## config.mk

```make
export PLATFORM = asap7
export DESIGN_NAME = instr_prefetch_unit
export DESIGN_NICKNAME = d
export VERILOG_FILES = /design/src/rtl/instr_prefetch_unit.sv
export SDC_FILE = /design/constraint.sdc
export NUM_CORES = 1
export LEC_CHECK = 0
export BUFFER_PORTS_ARGS = -buffer_cell BUFx2_ASAP7_75t_R
export CELL_PAD_IN_SITES_DETAIL_PLACEMENT = 0
export CELL_PAD_IN_SITES_GLOBAL_PLACEMENT = 1
export CORE_MARGIN = 1.5
export CORE_UTILIZATION = 25
export CORNER = WC
export DETAILED_ROUTE_END_ITERATION = 8
export HOLD_SLACK_MARGIN = 2.0
export PLACE_DENSITY_LB_ADDON = 0.1
export SYNTH_ARGS = -nofsm -noshare
export SYNTH_HDL_FRONTEND = slang
export SYNTH_SLANG_ARGS = --single-unit
```

## constraint.sdc

```tcl
# times in ps, capacitances in fF
create_clock -name clk -period 1050 [get_ports clk]
set_input_delay 52.5 -clock clk [delete_from_list [all_inputs] [get_ports clk]]
set_output_delay 52.5 -clock clk [all_outputs]
set_load 0.5 [all_outputs]
```

## src/rtl/instr_prefetch_unit.sv

```systemverilog
// rtl/instr_prefetch_unit.sv - PC owner, fixed-latency imem reader and FWFT prefetch queue
//
// Ports:
//   clk, rst                 clock and synchronous active-high reset
//   load_pc, sel_pc          redirect strobe and source (00 head+4, 01 START_ADDR, 10 branch_target, 11 head)
//   branch_target            redirect byte address for sel_pc=10
//   imem_addr, imem_rd_en    word read request to instruction memory
//   imem_rdata               read data, valid MEM_LATENCY cycles after the request
//   instr_out, pc_out        head instruction and its PC (0 when empty)
//   instr_valid, instr_ready head handshake toward decode
//   fifo_count               occupied queue entries
module instr_prefetch_unit #(
  parameter logic [31:0] START_ADDR  = 32'h0000_0000,
  parameter int          DEPTH       = 4,
  parameter int          MEM_LATENCY = 2
) (
  input  logic                       clk,
  input  logic                       rst,
  input  logic                       load_pc,
  input  logic [1:0]                 sel_pc,
  input  logic [31:0]                branch_target,
  output logic [31:0]                imem_addr,
  output logic                       imem_rd_en,
  input  logic [31:0]                imem_rdata,
  output logic [31:0]                instr_out,
  output logic [31:0]                pc_out,
  output logic                       instr_valid,
  input  logic                       instr_ready,
  output logic [$clog2(DEPTH+1)-1:0] fifo_count
);

  localparam int PW = $clog2(DEPTH);
  localparam int CW = $clog2(DEPTH + 1);

  logic [31:0]            fetch_pc;
  logic [MEM_LATENCY-1:0] trk_v;
  logic [31:0]            trk_pc [MEM_LATENCY];
  logic [31:0]            q_instr [DEPTH];
  logic [31:0]            q_pc [DEPTH];
  logic [PW-1:0]          rd_ptr;
  logic [PW-1:0]          wr_ptr;
  logic [CW-1:0]          count;
  logic [7:0]             inflight;
  logic                   empty;
  logic                   issue;
  logic                   push;
  logic                   pop;
  logic [31:0]            base_pc;
  logic [31:0]            redirect_pc;

  always_comb begin
    inflight = '0;
    for (int i = 0; i < MEM_LATENCY; i++) begin
      inflight = inflight + {7'd0, trk_v[i]};
    end
  end

  assign empty = (count == '0);

  // Credit rule: every outstanding request already owns a queue slot, so the
  // queue can never be asked to accept a word it has no room for.
  assign issue = !rst && !load_pc && ((8'(count) + inflight) < 8'(DEPTH));
  assign push  = trk_v[MEM_LATENCY-1] && !load_pc;
  assign pop   = !empty && instr_ready && !load_pc;

  // Sequential-PC redirects fall back to fetch_pc when there is no head to use.
  always_comb begin
    base_pc = empty ? fetch_pc : q_pc[rd_ptr];
    case (sel_pc)
      2'b00:   redirect_pc = base_pc + 32'd4;
      2'b01:   redirect_pc = START_ADDR;
      2'b10:   redirect_pc = branch_target & 32'hFFFF_FFFC;
      default: redirect_pc = base_pc;
    endcase
  end

  always_ff @(posedge clk) begin
    if (rst) begin
      fetch_pc <= START_ADDR;
      trk_v    <= '0;
      rd_ptr   <= '0;
      wr_ptr   <= '0;
      count    <= '0;
    end else begin
      // A redirect kills everything in flight; their data is dropped on return.
      trk_v[0] <= issue;
      for (int i = 1; i < MEM_LATENCY; i++) begin
        trk_v[i] <= trk_v[i-1] && !load_pc;
      end
      if (load_pc) begin
        fetch_pc <= redirect_pc;
        rd_ptr   <= '0;
        wr_ptr   <= '0;
        count    <= '0;
      end else begin
        if (issue) fetch_pc <= fetch_pc + 32'd4;
        if (push)  wr_ptr <= wr_ptr + PW'(1);
        if (pop)   rd_ptr <= rd_ptr + PW'(1);
        case ({push, pop})
          2'b10:   count <= count + CW'(1);
          2'b01:   count <= count - CW'(1);
          default: count <= count;
        endcase
      end
    end
  end

  // Payload storage needs no reset: validity lives in trk_v and count.
  always_ff @(posedge clk) begin
    trk_pc[0] <= fetch_pc;
    for (int i = 1; i < MEM_LATENCY; i++) begin
      trk_pc[i] <= trk_pc[i-1];
    end
    if (push) begin
      q_instr[wr_ptr] <= imem_rdata;
      q_pc[wr_ptr]    <= trk_pc[MEM_LATENCY-1];
    end
  end

  assign imem_addr   = fetch_pc;
  assign imem_rd_en  = issue;
  assign instr_valid = !empty;
  assign instr_out   = empty ? 32'd0 : q_instr[rd_ptr];
  assign pc_out      = empty ? 32'd0 : q_pc[rd_ptr];
  assign fifo_count  = count;

endmodule

```

== Yosys cells after proc, flatten, opt, wreduce, memory -nomap -nowiden ==
Memory sizes are Yosys's and may differ from the RTL's. A register that Yosys moved wholly into a read port is not among the register bits.
Cells that the tools add are included.

* $lt $le $gt $ge: 1
* Add/subtract/negate cells: 8
* Multiplexer cells: 13
* Eq/ne operators: 4
* Reductions and logical operators: 14

{| class="wikitable"
|+ Operator list
! cell !! count
|-
| 32-bit 2-to-1 mux || 5
|-
| 32-bit case mux with 3 select lines || 1
|-
| 32-bit by 3-bit adder with 32-bit output, second input constant || 2
|-
| 2-bit 2-to-1 mux || 4
|-
| 1-bit logical AND || 6
|-
| 3-bit case mux with 2 select lines || 1
|-
| 2-bit by 1-bit adder with 2-bit output, second input constant || 2
|-
| 3-bit by 2-bit adder with 4-bit output || 1
|-
| 2-bit by 1-bit equality test with 1-bit output, second input constant || 2
|-
| 2-bit equality test, second input constant || 2
|-
| 4-bit by 3-bit less-than comparator with 1-bit output, second input constant || 1
|-
| 2-bit nonzero test || 2
|-
| 3-bit by 1-bit adder with 3-bit output, second input constant || 1
|-
| 1-bit logical NOT || 3
|-
| 3-bit logical NOT || 1
|-
| 3-bit by 1-bit subtractor with 3-bit output, second input constant || 1
|-
| 1-bit by 1-bit adder with 2-bit output || 1
|-
| 2-bit logical NOT || 1
|-
| 1-bit 2-to-1 mux || 2
|-
| 2-bit OR reduction || 1
|}

* Memories: 3
* Input port bits: 70
* Word-level logic and storage cells: 48
* Memory bits (writable): 320
* Bits in registers: 41

{| class="wikitable"
|+ Memory list
! name !! words !! bits a word !! rd ports !! clocked after Yosys merged registers in !! write ports !! RTL line !! source
|-
| q_instr || 4 || 32 || 1 || 1 || 1 || 38 || <nowiki>logic [31:0] q_instr [DEPTH];</nowiki>
|-
| q_pc || 4 || 32 || 1 || 1 || 1 || 39 || <nowiki>logic [31:0] q_pc [DEPTH];</nowiki>
|-
| trk_pc || 2 || 32 || 2 || 0 || 2 || 37 || <nowiki>logic [31:0] trk_pc [MEM_LATENCY];</nowiki>
|}

== Longest topological paths before layout ==
Gate-level depths: netlist (run 1).

* Depth in word-level cells: 6
* Depth in mapped cells: 14
* Depth with buffers taken out: 10

== Worst setup path after synthesis (run 1) ==
Ideal clock, no wire load.

* Kind: register -> register
* From: reg fetch_pc[4], in the netlist imem_addr[4]
* To: reg fetch_pc[31], in the netlist imem_addr[31]
* Cell stages (with the launch flop): 11
* Setup slack: 320.1 ps
* Arrival: 702.3 ps
* Required time: 1022.4 ps
* Path through: DFFHQNx1 OR5x1 OR4x1 OR4x1 OR3x1 OR3x1 OR4x1 OR4x1 NAND2x1 AO32x1 BUFx2

* Longest elaborated chain between the ends: 4

{| class="wikitable"
|+ RTL lines
! element !! RTL line !! source
|-
| from (decl) || 35 || <nowiki>logic [31:0] fetch_pc;</nowiki>
|-
| from (signal assigned) || 91 || <nowiki>fetch_pc <= redirect_pc;</nowiki>
|-
| from (signal assigned) || 96 || <nowiki>if (issue) fetch_pc <= fetch_pc + 32'd4;</nowiki>
|-
| 32-bit 2-to-1 mux || 68 || <nowiki>base_pc = empty ? fetch_pc : q_pc[rd_ptr];</nowiki>
|-
| 32-bit by 3-bit adder with 32-bit output || 70 || <nowiki>2'b00: redirect_pc = base_pc + 32'd4;</nowiki>
|-
| 32-bit case mux with 3 select lines || 69 || <nowiki>case (sel_pc)</nowiki>
|-
| 32-bit 2-to-1 mux (*) || 90 || <nowiki>if (load_pc) begin</nowiki>
|}

Every way passes the cells marked *; elsewhere a longest branch is shown, timed or not. The select of a mux whose other input is x is not followed.
A chain may end at the register's enable or synchronous reset.

==> impl_metrics.json, run 1 <==
{
  "startpoint_type": "register",
  "fin_crit_ps": 818,
  "clk_latency_ps": 139,
  "final_antenna_net_count": 0,
  "critical_path.endpoint_type": "register",
  "drt_pass1_iterations": 4,
  "wl_m4_um": 483,
  "via_per_inst": 7.24,
  "setup_violations": 0,
  "die_h_um": 35.0,
  "path_clk_slew_ps": 24,
  "required_ps": 1165,
  "cts_num_sinks": 363,
  "max_stage_delay_ps": 161,
  "holdCritPathClass": "in -> reg",
  "ctsHoldBuffers": 142,
  "grt-ovfl-total": 0,
  "synth_area_sq_um": 255,
  "slew_viol_final": 0,
  "finalNetCount": 2289,
  "setup_ws_ps": 232,
  "drt-total-wl_um": 7390,
  "syn_nets": 2074,
  "path_max_fanout": 38,
  "worst-path-buf-inv": 2,
  "final_cell_mix": "361 x DFFHQNx1, 335 x BUFx2, 222 x NAND2x1",
  "cp_slowest_cell": "DFFHQNx3",
  "place_ws_ps": 222,
  "finalWeightedCongestion": 0.546,
  "synthFlopType": "DFFHQNx1",
  "max-cap-violations": 0,
  "status": "finished, final reports clean",
  "n_antenna_cell": 0,
  "rsz0062_at_grt": "false",
  "clock_path_buffers": 3,
  "fp.dieW_um": 35.0,
  "crit_chain": "INVx3 -> BUFx3 -> OA211x2 -> OA31x2 -> AND4x1 -> AND3x1 -> AND3x1 -> XOR2x2 -> AO21x1 -> AND4x1",
  "hold_viol": 0,
  "m2Wirelength_um": 3370,
  "total_power_uw": 762,
  "yosysUniqueCellTypes": 33,
  "floorplan.initialDensity": 0.253,
  "cts_buffers": 25,
  "yosysWarnings": 1,
  "core_area_sq_um": 1010,
  "grt_max_degree": 74,
  "drt_iter0_drc": 356,
  "syn_inst": 2004,
  "vias": 18300,
  "critPathArrivalTime_ps": 933,
  "drc_errors": 0,
  "syn_to_final_growth_pct": 12.7,
  "ys_seq_area_frac": 0.415,
  "hpwl_um": 4890,
  "ys_async_sr_fraction": 0,
  "yosys_register_bits": 363,
  "maxSlewHeadroom": 0.254,
  "grt_pass1_vias": 16700,
  "final_common_cell": "DFFHQNx1",
  "drive_gt1_frac": 0.405,
  "power_density_nw_per_um2": 2650,
  "path_class": "reg -> reg",
  "m3_length_um": 3420,
  "max_freq_ghz": 1.22,
  "syn-mean-instance-area_sq_um": 0.127,
  "final.setup.tns_ps": 0,
  "power.leakage_uw": 3.67,
  "critical-path-top-delay-family": "simple AND/OR/NAND/NOR gates",
  "finalCritPeriodShare": 0.779,
  "cts_setup_buffers": 0,
  "io_buffers": 168,
  "root_buffer": "BUFx8",
  "grt.total_usage": 0.0701,
  "io_pins": 171,
  "h-tree-depth": 1,
  "ir_drop_mv": 1.34,
  "num_rows": 117,
  "grt_pass1_wl_um": 10600,
  "routedWlPerCell_um": 2.92,
  "fin_skew_ps": 16.7,
  "worstMarginPinSlew_ps": 239,
  "cts_resized": 0,
  "cts_tree": "built",
  "dieArea_sq_um": 1220
}
-- power breakdown --
group	leakage, uW	switching, uW	internal (uW)
registers	1.07	22.0	360
clock network	0.191	120	136
logic	2.41	50.7	69.4
total	3.67	192	566
-- worst min-delay path, cell delays in order --
cell and delay [ps]:
BUFx2 19, BUFx2 27, INVx1 31, OA21x2 36
-- cells in the mapped netlist (2+ instances only) --
| cell type | count | area (sq um) |
|---|---|---|
| OR4x1 | 8 | 0.816 |
| DFFHQNx1 | 363 | 106 |
| AO21x1 | 196 | 17.1 |
| XNOR2x2 | 16 | 2.57 |
| AND4x1 | 15 | 1.53 |
| AOI21x1 | 94 | 11.0 |
| OR3x1 | 31 | 2.71 |
| AO22x1 | 6 | 0.787 |
| INVx1 | 210 | 9.19 |
| AOI22x1 | 3 | 0.437 |
| AO32x1 | 10 | 1.17 |
| OAI22x1 | 2 | 0.292 |
| OR2x2 | 15 | 1.31 |
| AND3x1 | 29 | 2.54 |
| OA21x2 | 132 | 13.5 |
| OA31x2 | 18 | 3.94 |
| NOR2x1 | 95 | 8.31 |
| AND5x1 | 4 | 0.467 |
| AO31x2 | 2 | 0.467 |
| AO211x2 | 2 | 0.467 |
| AND2x2 | 184 | 16.1 |
| AOI221x1 | 3 | 0.612 |
| BUFx2 | 153 | 11.2 |
| BUFx3 | 2 | 0.175 |
| OA211x2 | 134 | 15.6 |
| OR5x1 | 2 | 0.233 |
| NAND2x1 | 222 | 19.4 |
| XOR2x2 | 10 | 1.60 |
| OAI21x1 | 13 | 1.52 |
| AO221x1 | 27 | 3.94 |
-- logic make-up after synthesis --
| group | count (synthesis) | share of synthesized area |
|---|---|---|
| AO/OA/AOI/OAI | 644 | 0.279 |
| XOR/XNOR | 26 | 0.0163 |
| AND/OR/NAND/NOR | 605 | 0.209 |
| flip-flops | 363 | 0.415 |
| adder cells (fa/ha/maj) | 1 | 0.000514 |
| buffers and inverters | 365 | 0.0804 |
-- stage by stage --
stage / util / hold WS, ps / area (sq um) / instances
2_1_floorplan: - / 62.0 / 255 / 2004
3_3_place_gp: 0.266 / 62.8 / 268 / 2341
3_5_place_dp: 0.266 / 63.0 / 268 / 2341
4_1_cts: 0.285 / 2.11 / 288 / 2525
5_1_grt: 0.285 / 4.04 / 288 / 2527
6_report: 0.285 / 6.84 / 288 / 2527
-- per-layer routing --
layer	global-route usage	part of all wire	vias to the layer above
M7	0	0	-
M6	0	0	0
M5	0.00819	0.016	0
M4	0.0170	0.065	108
M3	0.139	0.46	820
M2	0.176	0.46	10300
M1	-	-	7108
-- cell type report --
class | count | area, sq um
Multi-Input combinational cell | 1276 | 129
Clock inverter | 5 | 0.642
Tap cell | 293 | 8.54
Sequential cell | 363 | 106
Fill cell | 4622 | 720
Timing Repair Buffer | 343 | 25.6
Clock buffer | 37 | 8.81
Inverter | 210 | 9.27
-- registers in the layout (all words and copies together) (netlist names), named ones only --
| register | cells |
|---|---|
| q_instr | 128 |
| wr_ptr | 2 |
| trk_pc | 64 |
| fifo_count | 3 |
| trk_v | 2 |
| imem_addr | 32 |
| q_pc | 128 |
| rd_ptr | 2 |
-- final timing paths --
kind / end / startpoint / cells after the start / slack (ps)
setup / recovery: imem_addr[26] / register / 10 / 232
hold / removal: imem_addr[5] / rst / 4 / 7
setup reg to reg: imem_addr[26] / register / 10 / 232
hold reg to reg: trk_pc[0][63] / trk_pc[0][31] / 1 / 51
Note: power is estimated with default switching activity, not from simulation.
==> run 2, diff against run 1 <==
==> constraint.sdc (replaced) <==
# times in ps, capacitances in fF
create_clock -name clk -period 682 [get_ports clk]
set_input_delay 34.1 -clock clk [delete_from_list [all_inputs] [get_ports clk]]
set_output_delay 34.1 -clock clk [all_outputs]
set_load 0.5 [all_outputs]
==> impl_metrics.json, run 2 (synthesis gave the netlist of run 1 again) <==
{
  "status": "finished, final reports clean",
  "h-tree-depth": 1,
  "final_common_cell": "BUFx2",
  "rsz0062_at_grt": "true",
  "path_clk_slew_ps": 22,
  "fin_crit_ps": 670,
  "r2r_slack_ps": 12,
  "cts_tree": "built",
  "critPathArrivalTime_ps": 799,
  "drt-total-wl_um": 7490,
  "required_ps": 811,
  "worst-path-buf-inv": 2,
  "cts_num_sinks": 363,
  "routedWlPerCell_um": 2.86,
  "io_pins": 171,
  "setup_violations": 0,
  "crit_chain": "BUFx6f -> BUFx12f -> NAND2x1 -> OA211x2 -> OA31x2 -> AND3x1 -> AND5x1 -> AND3x1 -> XOR2x2 -> AO221x1 -> OA211x2",
  "path_class": "reg -> reg",
  "m2Wirelength_um": 3380,
  "drc_errors": 0,
  "startpoint_type": "register",
  "clk_latency_ps": 140,
  "clock_path_buffers": 3,
  "drt_pass1_iterations": 4,
  "maxSlewHeadroom": 0.263,
  "max_freq_ghz": 1.49,
  "grt_pass1_wl_um": 10800,
  "core_area_sq_um": 1010,
  "power_density_nw_per_um2": 4070,
  "worstMarginPinSlew_ps": 236,
  "grt.total_usage": 0.0712,
  "hpwl_um": 5100,
  "grt_max_degree": 83,
  "holdCritPathClass": "in -> reg",
  "grt_pass1_vias": 17200,
  "cts_buffers": 24,
  "drt_iter0_drc": 403,
  "final_antenna_net_count": 0,
  "final_cell_mix": "407 x BUFx2, 361 x DFFHQNx1, 222 x NAND2x1",
  "cp_slowest_cell": "DFFHQNx3",
  "n_antenna_cell": 0,
  "reg2regPathDepth": 11,
  "drive_gt1_frac": 0.432,
  "critical-path-top-delay-family": "simple AND/OR/NAND/NOR gates",
  "finalWeightedCongestion": 0.543,
  "io_buffers": 168,
  "dieArea_sq_um": 1220,
  "r2r_end": "imem_addr[30]",
  "max-cap-violations": 0,
  "finalNetCount": 2381,
  "max_stage_delay_ps": 106,
  "power.leakage_uw": 3.88,
  "reg_top3": "q_instr (128), q_pc (128), trk_pc (64)",
  "slew_viol_final": 0,
  "fin_util": 0.294,
  "final.setup.tns_ps": 0,
  "floorplan.initialDensity": 0.253,
  "m3_length_um": 3490,
  "total_power_uw": 1210,
  "wl_m4_um": 468,
  "vias": 18600,
  "fp.dieW_um": 35.0,
  "n_fill_cell": 4729,
  "root_buffer": "BUFx8",
  "hp-start": "instr_ready",
  "fin_skew_ps": 16.5,
  "num_rows": 117,
  "finalCritPeriodShare": 0.983,
  "syn_to_final_growth_pct": 16.1,
  "via_per_inst": 7.10,
  "grt-ovfl-total": 0,
  "path_max_fanout": 24,
  "ir_drop_mv": 2.27,
  "min_path_cells": 4,
  "hold_viol": 0,
  "die_h_um": 35.0,
  "critical_path.endpoint_type": "register"
}
==> run 2: changes by cell type in the layout (fill, tap and decap cells not counted), sizes merged <==
cell,delta
BUF,+95
INV,+1
CKINVDC,-1
==> run 2: worst max path at each step <==
stage          depth (start not counted)         start       endpoint  slack (ps)
6_report                              11      register  imem_addr[30]          12
3_5_place_dp                          11      register  imem_addr[14]          15
5_1_grt                               12      register  imem_addr[14]        -0.4
2_1_floorplan                         10  imem_addr[6]  imem_addr[31]         -29
3_3_place_gp                          11      register  imem_addr[14]          15
4_1_cts                               11      register  imem_addr[14]           4
==> run 2: layer usage <==
layer | up-vias | track usage | share of wire
M7 | - | 0 | 0
M6 | 0 | 0 | 0
M5 | 0 | 0.0104 | 0.019
M4 | 118 | 0.0173 | 0.063
M3 | 710 | 0.142 | 0.47
M2 | 10500 | 0.176 | 0.45
M1 | 7295 | - | -
==> run 2: area by class of cell <==
type | instances | area (sq um) | share of cell area
Multi-Input combinational cell | 1276 | 129 | 0.435
Sequential cell | 363 | 106 | 0.357
Timing Repair Buffer | 436 | 33.6 | 0.113
Clock buffer | 39 | 9.71 | 0.0328
Inverter | 210 | 9.30 | 0.0314
Tap cell | 293 | 8.54 | 0.0288
Clock inverter | 5 | 0.452 | 0.00152
==> run 2: power breakdown <==
| part | internal (uW) | switching, uW |
|---|---|---|
| sequential | 554 | 32.1 |
| combinational | 113 | 81.5 |
| clock | 234 | 188 |
| total | 901 | 302 |
==> run 2: worst register-to-register path, stage by stage, from the launching register on <==
cell and delay (ps):
DFFHQNx3 106, BUFx6f 45, BUFx12f 41, NAND2x1 29, OA211x2 51, OA31x2 55
AND3x1 61, AND5x1 82, AND3x1 52, XOR2x2 44, AO221x1 43, OA211x2 54
==> run 2: stage by stage <==
step	worst slack (ps)	std cells	cell area, sq um	hold WS [ps]
after floorplan	-29.2	2004	255	43.6
after global placement	15.1	2404	273	63.0
after detailed placement	14.9	2404	273	63.0
after CTS	4.17	2618	296	2.19
after global routing	-0.403	2622	296	3.56
final	11.9	2622	296	10.5
==> run 2: repair_timing <==
item | in CTS | in global routing
setup buffers | 0 | 3
pin swaps | 0 | 7
gates resized for setup | 2 | 16
hold endpoints to repair | 154 | 0
setup endpoints to repair | 1 | 29
hold buffers | 170 | 0
gates cloned | 0 | 1
==> run 3, diff against run 2 <==
--- a/config.mk
+++ b/config.mk
@@ -14,6 +14,7 @@
 export DETAILED_ROUTE_END_ITERATION = 8
 export HOLD_SLACK_MARGIN = 2.0
 export PLACE_DENSITY_LB_ADDON = 0.1
+export SETUP_SLACK_MARGIN = 2.0
 export SYNTH_ARGS = -nofsm -noshare
 export SYNTH_HDL_FRONTEND = slang
 export SYNTH_SLANG_ARGS = --single-unit
==> constraint.sdc (replaced) <==
# times in ps, capacitances in fF
create_clock -name clk -period 850 [get_ports clk]
set_input_delay 42.5 -clock clk [delete_from_list [all_inputs] [get_ports clk]]
set_output_delay 42.5 -clock clk [all_outputs]
set_load 1 [all_outputs]
==> impl_metrics.json, run 3 (synthesis gave the netlist of run 1 again) <==
{
  "max_freq_ghz": 1.31,
  "cts_resized": 0,
  "startpoint_type": "register",
  "final_common_cell": "DFFHQNx1",
  "reg_top3": "q_instr (128), q_pc (128), trk_pc (64)",
  "ctsHoldBuffers": 162,
  "status": "finished, final reports clean",
  "fin_util": 0.289,
  "fin_skew_ps": 15.8,
  "root_buffer": "BUFx8",
  "clock_path_buffers": 3,
  "critPathArrivalTime_ps": 877,
  "drt-total-wl_um": 7340,
  "cts_num_sinks": 363,
  "drc_errors": 0,
  "io_pins": 171,
  "finalWeightedCongestion": 0.545,
  "final_antenna_net_count": 0,
  "finalNetCount": 2318,
  "grt_pass1_vias": 16900,
  "holdCritPathClass": "in -> reg",
  "setup_violations": 0,
  "drt_iter0_drc": 428,
  "max_stage_delay_ps": 110,
  "cts_setup_buffers": 0,
  "path_clk_slew_ps": 25,
  "h-tree-depth": 1,
  "holdWs_ps": 13.1,
  "power.leakage_uw": 3.76,
  "combinationalPowerShare": 0.158,
  "final_cell_mix": "361 x DFFHQNx1, 356 x BUFx2, 222 x NAND2x1",
  "path_common_cell": "OR4x1",
  "n_antenna_cell": 0,
  "switching_power_uw": 250,
  "path_class": "reg -> reg",
  "routedWlPerCell_um": 2.87,
  "core_area_sq_um": 1010,
  "dieArea_sq_um": 1220,
  "grt_max_degree": 75,
  "hold_viol": 0,
  "floorplan.initialDensity": 0.253,
  "vias": 18400,
  "syn_to_final_growth_pct": 14.3,
  "cts_buffers": 25,
  "final.setup.tns_ps": 0,
  "netSwitchingFraction": 0.254,
  "drive_gt1_frac": 0.414,
  "seqPwrFrac": 0.479,
  "drt_pass1_iterations": 4,
  "hpwl_um": 4890,
  "path_max_fanout": 6,
  "required_ps": 965,
  "worstMarginPinSlew_ps": 246,
  "fp.dieW_um": 35.0,
  "die_h_um": 35.0,
  "pwr-share-clk": 0.363,
  "grt_pass1_wl_um": 10600,
  "setup_ws_ps": 87.5,
  "maxSlewHeadroom": 0.232,
  "ir_drop_mv": 1.69,
  "place_ws_ps": 90.5,
  "cp_slowest_cell": "OR5x1",
  "critical_path.endpoint_type": "register",
  "grt.total_usage": 0.0697,
  "p_int_uw": 733,
  "via_per_inst": 7.21,
  "max-cap-violations": 0,
  "clk_latency_ps": 140,
  "io_buffers": 168,
  "rsz0062_at_grt": "false",
  "slew_viol_final": 0,
  "grt-ovfl-total": 0,
  "power_density_nw_per_um2": 3380,
  "finalCritPeriodShare": 0.897,
  "n_fill_cell": 4616,
  "num_rows": 117,
  "crit_chain": "OR5x1 -> OR4x1 -> OR4x1 -> OR3x1 -> OR3x1 -> OR4x1 -> OR4x1 -> NAND2x1 -> AO32x1",
  "cts_tree": "built",
  "fin_crit_ps": 762
}
-- run 3: cell types whose count changed in the layout (fill, tap and decap cells not counted), sizes merged --
cell and change:
INV +4, CKINVDC +1, BUF -68
-- run 3: power by group through the flow --
stage | combinational, uW | sequential (uW) | clock (uW)
finish | 156 | 472 | 358
global route | 165 | 475 | 378
CTS | 156 | 473 | 366
detailed placement | 141 | 485 | 0
global placement | 141 | 485 | 0
floorplan | 116 | 482 | 0
-- run 3: critical path: cells and delay by family (launching register included) --
kind / cells / cell delay, ps
DFF: 1 / 100
AOI/OAI and AO/OA: 1 / 39
and+or+nand+nor: 8 / 594
-- run 3: final timing paths --
kind	depth (start not counted)	startpoint	slack, ps	endpoint
worst max-delay path	9	imem_addr[5]	88	imem_addr[31]
worst max register to register	9	imem_addr[5]	88	imem_addr[31]
worst min register to register	1	trk_pc[0][21]	55	trk_pc[0][53]
worst min-delay path	4	branch_target[14]	13	imem_addr[14]
-- run 3: layout make-up --
cell class | count | area [sq um] | area share
clock buffer | 35 | 9.93 | 0.0340
clock inverter | 10 | 1.18 | 0.00405
inverter | 210 | 9.27 | 0.0318
multi-input combinational | 1276 | 129 | 0.442
sequential | 363 | 106 | 0.363
tap | 293 | 8.54 | 0.0293
timing repair buffer | 372 | 28.0 | 0.0960
-- run 3: routing by layer --
| metal | share of wire | global-route usage | up-vias | routed length [um] |
|---|---|---|---|---|
| M1 | - | - | 7169 | - |
| M2 | 0.47 | 0.178 | 10400 | 3420 |
| M3 | 0.45 | 0.136 | 761 | 3320 |
| M4 | 0.063 | 0.0164 | 103 | 461 |
| M5 | 0.018 | 0.00887 | 0 | 133 |
| M6 | 0 | 0 | 0 | 0 |
| M7 | 0 | 0 | - | 0 |
-- run 3: metrics by stage --
stage / cells / total power, uW / area [sq um]
after floorplan: 2004 / 597 / 255
after global placement: 2352 / 626 / 269
after detailed placement: 2352 / 626 / 269
after CTS: 2559 / 995 / 292
after global routing: 2559 / 1020 / 292
final: 2559 / 987 / 292
